==> src/rtl/stopwatch_ctrl.sv <==
// stopwatch_ctrl: turns button press events into timer enable, a one-cycle counter clear and a lap-freeze display mux.
// Latency: a button rise changes state, enable, running, lap_active and clear one cycle later; the display mux is combinational.
// Backpressure: none; events not legal in the current state are dropped, never queued. Lap support is built only with `STOPWATCH_LAP_EN.
module stopwatch_ctrl #(
  parameter int DIGITS = 2
) (
  input  logic                clk,
  input  logic                rst,
  input  logic                start_stop_btn,
  input  logic                lap_btn,
  input  logic                clear_btn,
  input  logic [4*DIGITS-1:0] number,
  output logic                enable,
  output logic                clear,
  output logic [4*DIGITS-1:0] display,
  output logic                running,
  output logic                lap_active
);

`ifdef STOPWATCH_LAP_EN
  typedef enum logic [1:0] {IDLE, RUN, PAUSE, LAP} state_t;
`else
  typedef enum logic [1:0] {IDLE, RUN, PAUSE} state_t;
`endif

  state_t state;
  state_t state_nxt;
  logic   ss_prev;
  logic   clr_prev;
  logic   ss_ev;
  logic   clr_ev;
  logic   clear_nxt;

  // History starts at 1 so that a button held through reset is not seen as a press.
  assign ss_ev  = start_stop_btn & ~ss_prev;
  assign clr_ev = clear_btn & ~clr_prev;

`ifdef STOPWATCH_LAP_EN
  logic                lap_prev;
  logic                lap_ev;
  logic                capture;
  logic [4*DIGITS-1:0] lap_reg;

  assign lap_ev = lap_btn & ~lap_prev;

  // Lap button history for edge detection.
  always_ff @(posedge clk or posedge rst) begin
    if (rst) lap_prev <= 1'b1;
    else     lap_prev <= lap_btn;
  end

  // Frozen lap value: taken verbatim on entry to LAP and held until the next capture.
  always_ff @(posedge clk or posedge rst) begin
    if (rst)          lap_reg <= '0;
    else if (capture) lap_reg <= number;
  end
`else
  logic unused_lap_btn;
  assign unused_lap_btn = lap_btn;
`endif

  // Start/stop and clear button history for edge detection.
  always_ff @(posedge clk or posedge rst) begin
    if (rst) begin
      ss_prev  <= 1'b1;
      clr_prev <= 1'b1;
    end else begin
      ss_prev  <= start_stop_btn;
      clr_prev <= clear_btn;
    end
  end

  // State register and registered clear pulse; reset cancels any pending pulse.
  always_ff @(posedge clk or posedge rst) begin
    if (rst) begin
      state <= IDLE;
      clear <= 1'b0;
    end else begin
      state <= state_nxt;
      clear <= clear_nxt;
    end
  end

  // Next state: clear > start_stop > lap, and only events legal in the current state act.
  always_comb begin
    state_nxt = state;
    clear_nxt = 1'b0;
`ifdef STOPWATCH_LAP_EN
    capture   = 1'b0;
`endif
    case (state)
      IDLE, PAUSE: begin
        if (clr_ev) begin
          state_nxt = IDLE;
          clear_nxt = 1'b1;
        end else if (ss_ev) begin
          state_nxt = RUN;
        end
      end
      RUN: begin
        if (ss_ev) begin
          state_nxt = PAUSE;
        end
`ifdef STOPWATCH_LAP_EN
        else if (lap_ev) begin
          state_nxt = LAP;
          capture   = 1'b1;
        end
`endif
      end
`ifdef STOPWATCH_LAP_EN
      LAP: begin
        if (ss_ev)       state_nxt = PAUSE;
        else if (lap_ev) state_nxt = RUN;
      end
`endif
      default: state_nxt = IDLE;
    endcase
  end

  // Moore output decode; the display mux is the only path from number to an output.
  always_comb begin
`ifdef STOPWATCH_LAP_EN
    running    = (state == RUN) || (state == LAP);
    lap_active = (state == LAP);
    display    = (state == LAP) ? lap_reg : number;
`else
    running    = (state == RUN);
    lap_active = 1'b0;
    display    = number;
`endif
    enable = running;
  end

endmodule

==> config.mk <==
export PLATFORM = asap7
export DESIGN_NAME = stopwatch_ctrl
export DESIGN_NICKNAME = d
export VERILOG_FILES = /design/src/rtl/stopwatch_ctrl.sv
export SDC_FILE = /design/constraint.sdc
export NUM_CORES = 1
export LEC_CHECK = 0
export BUFFER_PORTS_ARGS = -buffer_cell BUFx4_ASAP7_75t_R
export CORE_AREA = 1 1 5.1 5.3
export CORNER = TC
export CTS_CLUSTER_DIAMETER = 40
export DETAILED_ROUTE_END_ITERATION = 7
export DIE_AREA = 0 0 6.1 6.3
export GPL_ROUTABILITY_DRIVEN = 0
export SLEW_MARGIN = 10
export SYNTH_ARGS = -nofsm -noshare
export SYNTH_HDL_FRONTEND = slang
export SYNTH_SLANG_ARGS = --single-unit
export TNS_END_PERCENT = 20
==> constraint.sdc <==
# times in ps, capacitances in fF
create_clock -name clk -period 417 [get_ports clk]
set_input_delay 83.4 -clock clk [delete_from_list [all_inputs] [get_ports clk]]
set_output_delay 83.4 -clock clk [all_outputs]
set_load 3 [all_outputs]
==> qor.txt, run 1 <==
Core area - 16.4 um^2
Max-cap violations - 0
PwrDens - 8500 nW/um^2
Worst Hold Class - in2reg
Die Y - 6.30 um
Worst Path Required - 334 ps
Worst-margin pin slew - 48.8 ps
Initial Util - 22.8%
Setup TNS - 0 ps
Hold Vio Cnt, Final - 0
Vias in the first global route - 222
Post-CTS setup buffer count - 0
Wire length of the first global-routing pass - 82 um
Share of layout cells above drive strength 1 - 43.8%
Reg2reg path depth - 3
Longest Clk Path Bufs - 2
Syn Area/Cell - 0.133 um^2
Crit path time final - 251 ps
Number of primary I/O pins - 25
Worst skew pair latency - 36 ps
Ys Warns - 1
Antenna viol nets, final - 0
Nets - 46
Diodes inserted - 0
Length of routed M3 wiring - 17 um
CP max FO - 4
Pin count of the biggest net entering global routing - 6
Setup crit start - state[0]
Worst setup path class - reg2out
Clk_skew - 1.38 ps
Setup-failing EPs final - 0
Seq cells post-synth - 5
Cell count after synthesis - 28
Seq/Total Area, Yosys - 50.8%
Leak - 2.80 nW
Crit Reg-Reg Endpoint - state[1]
Slew HR - 84.7%
RSZ-0062 raised after global routing - no
Setup crit start kind - flip-flop
Critical Path AT - 168 ps
Hold_ws - 58.2 ps
M4 routed WL - 15 um
Final cell count without fillers - 62
Sink Count - 5
# placed instances - 58
GR Overflow Total - 0
Routed length per instance - 0.839 um
Fillers - 87
Final core occ - 30.2%
FMAX - 3980 MHz
Post-synth cell types - 13
Post-CTS Resized - 0
Setup crit end - running
Post-CTS Hold Buffers - 0
Buffers on Ports - 6
M2 wire length - 13 um
Hold Startpoint - clear_btn
Slew Limit Fails - 0
Vias/cell - 3.65
Detail Placement HPWL - 44.1 um
Row Count - 15
Vias - 226
Die X - 6.10 um
H-tree depth - 1
RR Startpoint - state[0]
Number of detailed-route iterations in the first pass - 1
Endpoint class of the critical path - output port
Final Cycle Share - 60.2%
Tot GR Track Use - 2.02%
VDD IR max - 1190 uV
Root Driver - BUFx2
Die area - 38.4 um^2
CTS tree - done
Area added between synthesis and finish - 32.8%
CTS Buf Count - 3
Initial drt markers - 0
Clk slew on worst S/H paths - 13 ps
Status - finished, final reports clean
Routed Wire Length - 52 um
Post-route DRC - 0
Reg-to-reg slack, setup - 263 ps
Synthesized area - 3.73 um^2
cells by family after synthesis:
| logic type | share of synthesized area (%) |
|---|---|
| simple gates | 14.1 |
| buf+inv | 23.4 |
| other cells | 2.34 |
| compound gates | 9.38 |
| flops | 50.8 |
worst max-delay path, cell delays in order (launching register included):
cell and delay, ps:
DFFASRHQNx1 71, INVx2 14, AND2x4 21, BUFx4 26
power breakdown:
part           internal, mW  total (mW)  switching [mW]  leakage [nW]
sequential           0.0130      0.0147         0.00170         0.832
clock               0.00960      0.0156         0.00603         0.273
combinational       0.00640      0.0117         0.00535          1.70
stage by stage:
| stage | area (um^2) | power (mW) | worst slack (ps) |
|---|---|---|---|
| finish | 4.96 | 0.0421 | 166 |
| global route | 4.96 | 0.0435 | 161 |
| CTS | 4.96 | 0.0424 | 165 |
| detailed placement | 4.67 | 0.0268 | 205 |
| global placement | 4.67 | 0.0267 | 205 |
| floorplan | 3.91 | 0.0254 | 208 |
flip-flops by register name (all words and copies together) (netlist names):
name and count:
ss_prev 1, clear 1, state 2, clr_prev 1
cell usage in the layout (no fill, tap or decap), drive strengths merged:
master     count
AOI21          1
NAND2          2
AND4           1
AO33           1
AO21           1
DFFASRHQN      5
INV            3
AND3           1
BUF           10
TIEHI          5
AND2           1
TIELO          1
synthesized netlist by cell type:
cell | instances | area, um^2
BUFx2 | 10 | 0.729
DFFASRHQNx1 | 5 | 1.90
INVx1 | 2 | 0.0875
NAND2x1 | 2 | 0.175
AND2x4 | 1 | 0.146
AND3x1 | 1 | 0.0875
AND4x2 | 1 | 0.117
AO21x1 | 1 | 0.0875
AO33x2 | 1 | 0.146
AOI21x1 | 1 | 0.117
INVx2 | 1 | 0.0583
TIEHIx1 | 1 | 0.0437
TIELOx1 | 1 | 0.0437
worst min-delay path by stage:
stage | end | slack [ps] | cells past startpoint
final | clr_prev | 58 | 1
after global routing | clr_prev | 56 | 1
after CTS | clr_prev | 58 | 1
after detailed placement | clear | 65 | 1
after global placement | clear | 63 | 1
after floorplan | clear | 63 | 1
cell type report:
type / count / area [um^2] / share of cell area [%]
flip-flops and latches: 5 / 1.90 / 38.2
multi-input cells: 8 / 0.875 / 17.6
well taps: 30 / 0.875 / 17.6
repair buffers: 6 / 0.612 / 12.4
clock buffers: 4 / 0.292 / 5.88
tie cells: 6 / 0.262 / 5.29
inverters: 3 / 0.146 / 2.94
metal layers:
metal / vias up / part of all wire, % / GRT usage (%)
M7: - / 0 / 0
M6: 0 / 0 / 0.181
M5: 2 / 12 / 2.39
M4: 19 / 29 / 2.64
M3: 24 / 33 / 2.60
M2: 102 / 25 / 2.80
M1: 79 / - / -
Power figures use the tool's default switching activity.
==> run 2: changes to the inputs <==
==> constraint.sdc (replaced) <==
# times in ps, capacitances in fF
create_clock -name clk -period 220 [get_ports clk]
set_input_delay 44 -clock clk [delete_from_list [all_inputs] [get_ports clk]]
set_output_delay 44 -clock clk [all_outputs]
set_load 3 [all_outputs]
==> qor.txt, run 2 (same netlist as run 1, synthesis figures left out) <==
Hold Vio Cnt, Final - 0
Share of layout cells above drive strength 1 - 43.8%
Initial Util - 22.8%
Root Driver - BUFx2
Buffers on Ports - 6
Antenna viol nets, final - 0
Routed Wire Length - 52 um
Most frequent cells in the layout - BUFx4 (6), DFFASRHQNx1 (5), TIEHIx1 (5), BUFx2 (4)
Setup TNS - 0 ps
Reg power frac - 35.5%
Final cell count without fillers - 62
Max-cap violations - 0
FMAX - 4710 MHz
Diodes inserted - 0
Post-CTS Resized - 0
CTS tree - done
Setup crit start kind - flip-flop
Longest Clk Path Bufs - 2
M2 wire length - 16 um
Hold Startpoint - clear_btn
Detail Placement HPWL - 43.4 um
Register area - 1.90 um^2
Slew HR - 85.0%
Clk slew on worst S/H paths - 12 ps
Row Count - 15
Most common cell after layout, fill and taps aside - BUFx4
Post-route DRC - 0
Crit path time final - 212 ps
Critical Path AT - 168 ps
Status - finished, final reports clean
Leak - 2.80 nW
Pin count of the biggest net entering global routing - 6
Slew Limit Fails - 0
Footprint of the multi-input gates - 0.875 um^2
Power Internal - 0.0550 mW
CP max FO - 4
PwrDens - 16000 nW/um^2
Switch Pwr - 0.0242 mW
Setup-failing EPs final - 0
Worst-margin pin slew - 48.0 ps
Comb power frac - 28.1%
Length of routed M3 wiring - 18 um
Max reg flops - 2
Switching share of total power - 30.5%
Nets - 46
Tot GR Track Use - 1.93%
RR Startpoint - clr_prev
GR Overflow Total - 0
VDD IR max - 3610 uV
Routed length per instance - 0.839 um
Die Y - 6.30 um
Number of detailed-route iterations in the first pass - 1
# placed instances - 58
Initial drt markers - 0
Clk_skew - 0.858 ps
Wire length of the first global-routing pass - 84 um
Sink Count - 5
Post-CTS setup buffer count - 0
Die area - 38.4 um^2
M4 routed WL - 13 um
CTS Buf Count - 3
Area added between synthesis and finish - 32.8%
Die X - 6.10 um
Endpoint class of the critical path - output port
H-tree depth - 1
Number of primary I/O pins - 25
Worst Path Required - 176 ps
Fillers - 88
Worst Hold Class - in2reg
Worst skew pair latency - 35 ps
Vias in the first global route - 216
Worst setup path class - reg2out
Vias/cell - 3.68
Vias - 228
RSZ-0062 raised after global routing - no
Top reg by flops - state
Final Cycle Share - 96.5%
Core area - 16.4 um^2
Post-CTS Hold Buffers - 0
Clk network pwr share - 36.5%
Setup crit start - state[0]
run 2: cell counts in the layout (fill, tap and decap cells not counted):
Identical to the previous run, type by type.
run 2: path summary, 6_finish.rpt:
| check | endpoint | slack [ps] | cells past startpoint |
|---|---|---|---|
| min in group asynchronous | clear | 23 | 2 |
| max reg2reg | state[0] | 67 | 3 |
| min | clr_prev | 20 | 1 |
| max in group asynchronous | ss_prev | 164 | 2 |
| max | running | 8 | 3 |
| min reg2reg | clear | 62 | 1 |
run 2: cell type report:
cell class,count,area share (%)
tie,6,5.29
inverter,3,2.94
multi-input combinational,8,17.6
timing repair buffer,6,12.4
tap,30,17.6
sequential,5,38.2
clock buffer,4,5.88
run 2: critical path, cell delays in order, from the launching register on:
cell         delay, ps
DFFASRHQNx1         71
INVx2               14
AND2x4              21
BUFx4               26
run 2: power by group through the flow:
stage | Sequential [mW] | Clock, mW | Combinational, mW
2_1_floorplan | 0.0280 | 0 | 0.0201
3_3_place_gp | 0.0284 | 0 | 0.0222
3_5_place_dp | 0.0285 | 0 | 0.0224
4_1_cts | 0.0281 | 0.0291 | 0.0224
5_1_grt | 0.0284 | 0.0305 | 0.0233
6_report | 0.0281 | 0.0289 | 0.0222
run 2: metrics by stage:
stage	hold slack [ps]	worst slack (ps)	instance area [um^2]	utilization (%)	total power, mW
2_1_floorplan	33.6	50.7	3.91	-	0.0481
3_3_place_gp	58.2	47.6	4.67	28.4	0.0506
3_5_place_dp	58.4	47.4	4.67	28.4	0.0509
4_1_cts	19.5	7.73	4.96	30.2	0.0796
5_1_grt	18.0	3.08	4.96	30.2	0.0822
6_report	19.9	7.67	4.96	30.2	0.0792
run 2: metal layers:
layer	vias to the layer above	track usage [%]
M6	0	0.181
M4	16	3.33
M3	20	2.85
M7	-	0
M1	79	-
M2	111	2.90
M5	2	0.762
==> run 3: changes to the inputs <==
--- a/config.mk
+++ b/config.mk
@@ -5,13 +5,14 @@
 export SDC_FILE = /design/constraint.sdc
 export NUM_CORES = 1
 export LEC_CHECK = 0
-export BUFFER_PORTS_ARGS = -buffer_cell BUFx4_ASAP7_75t_R
+export BUFFER_PORTS_ARGS = -buffer_cell BUFx2_ASAP7_75t_R
 export CORE_AREA = 1 1 5.1 5.3
 export CORNER = TC
 export CTS_CLUSTER_DIAMETER = 40
 export DETAILED_ROUTE_END_ITERATION = 7
 export DIE_AREA = 0 0 6.1 6.3
 export GPL_ROUTABILITY_DRIVEN = 0
+export SKIP_LAST_GASP = 1
 export SLEW_MARGIN = 10
 export SYNTH_ARGS = -nofsm -noshare
 export SYNTH_HDL_FRONTEND = slang
==> qor.txt, run 3 (same netlist as run 1, synthesis figures left out) <==
Status - finished, final reports clean
Diodes inserted - 0
Worst-margin pin slew - 48.0 ps
Root Driver - BUFx2
Setup crit start kind - flip-flop
Post-CTS setup buffer count - 0
Die area - 38.4 um^2
Crit path time final - 209 ps
Longest Clk Path Bufs - 2
Most frequent cells in the layout - BUFx2 (10), DFFASRHQNx1 (5), TIEHIx1 (5), INVx1 (2), NAND2x1 (2)
Slew HR - 85.0%
VDD IR max - 2400 uV
Number of primary I/O pins - 25
Share of layout cells above drive strength 1 - 43.8%
Most common cell after layout, fill and taps aside - BUFx2
Worst setup margin - 11.0 ps
CP max FO - 4
Critical-path cell list - INVx2, AND2x4, BUFx2
Max incr delay on CP - 71 ps
Pin count of the biggest net entering global routing - 6
Critical-path top delay cell - DFFASRHQNx1
PwrDens - 16000 nW/um^2
Final Cycle Share - 95.0%
Post-CTS Hold Buffers - 0
Worst setup path class - reg2out
Vias in the first global route - 220
Core area - 16.4 um^2
CTS Buf Count - 3
FMAX - 4780 MHz
Die Y - 6.30 um
Setup TNS - 0 ps
Antenna viol nets, final - 0
Worst Hold Class - in2reg
Sink Count - 5
Area added between synthesis and finish - 28.1%
RSZ-0062 raised after global routing - no
Post-route DRC - 0
Routed length per instance - 0.790 um
Setup-failing EPs final - 0
Vias/cell - 3.65
Worst skew pair latency - 35 ps
Worst Path Required - 176 ps
Wire length of the first global-routing pass - 81 um
Clk slew on worst S/H paths - 12 ps
Worst slack, placed - 51.2 ps
Clk_skew - 0.865 ps
Row Count - 15
Vias - 226
Critical Path AT - 165 ps
Post-CTS Resized - 0
Tot GR Track Use - 1.83%
Buffers on Ports - 6
Hold Vio Cnt, Final - 0
M2 wire length - 13 um
Length of routed M3 wiring - 16 um
Initial drt markers - 0
CTS tree - done
Initial Util - 22.8%
Nets - 46
Fillers - 86
Top reg by flops - state
Endpoint class of the critical path - output port
Max reg flops - 2
H-tree depth - 1
Slew Limit Fails - 0
Die X - 6.10 um
Detail Placement HPWL - 40.8 um
Leak - 2.46 nW
M4 routed WL - 14 um
Max-cap violations - 0
Routed Wire Length - 49 um
Number of detailed-route iterations in the first pass - 1
GR Overflow Total - 0
[run 3: cell types whose count changed in the layout (fill, tap and decap cells not counted)]
cell   change
BUFx2      +6
BUFx4      -6
[run 3: per-layer routing]
metal | global-route usage, % | up-vias
M6 | 0.181 | 0
M2 | 2.90 | 107
M7 | 0 | -
M5 | 1.09 | 2
M1 | - | 79
M3 | 2.20 | 20
M4 | 3.33 | 18
[run 3: where the power goes]
group | total [mW] | internal (mW) | switching (mW)
clock | 0.0290 | 0.0182 | 0.0109
sequential | 0.0280 | 0.0247 | 0.00328
combinational | 0.0195 | 0.00942 | 0.0101
total | 0.0766 | 0.0523 | 0.0242
[run 3: final cells by class]
type | instances | area, um^2 | area share (%)
tie | 6 | 0.262 | 5.49
clock buffer | 4 | 0.292 | 6.10
inverter | 3 | 0.146 | 3.05
sequential | 5 | 1.90 | 39.6
tap | 30 | 0.875 | 18.3
multi-input combinational | 8 | 0.875 | 18.3
timing repair buffer | 6 | 0.437 | 9.15
[run 3: per-stage QoR]
step	util [%]	hold slack [ps]	power, mW	instances	instance area (um^2)
global route	29.2	12.4	0.0796	62	4.78
CTS	29.2	13.4	0.0769	62	4.78
finish	29.2	13.9	0.0766	62	4.78
floorplan	-	33.6	0.0481	32	3.91
detailed placement	27.4	52.7	0.0480	58	4.49
global placement	27.4	52.4	0.0479	58	4.49
[run 3: worst paths after layout]
path	start	end	slack, ps	cells after the start
min reg2reg	clr_prev	clear	62	1
max reg2reg	state[0]	state[1]	68	3
min in group asynchronous	rst	clear	16	2
max in group asynchronous	rst	clr_prev	171	2
min	clear_btn	clr_prev	14	1
max	state[0]	running	11	3
[run 3: critical path, delay by kind of cell, from the launching register on]
family / cells / cell delay, ps
flip-flops: 1 / 71
buffers and inverters: 2 / 37
AND/OR/NAND/NOR: 1 / 21
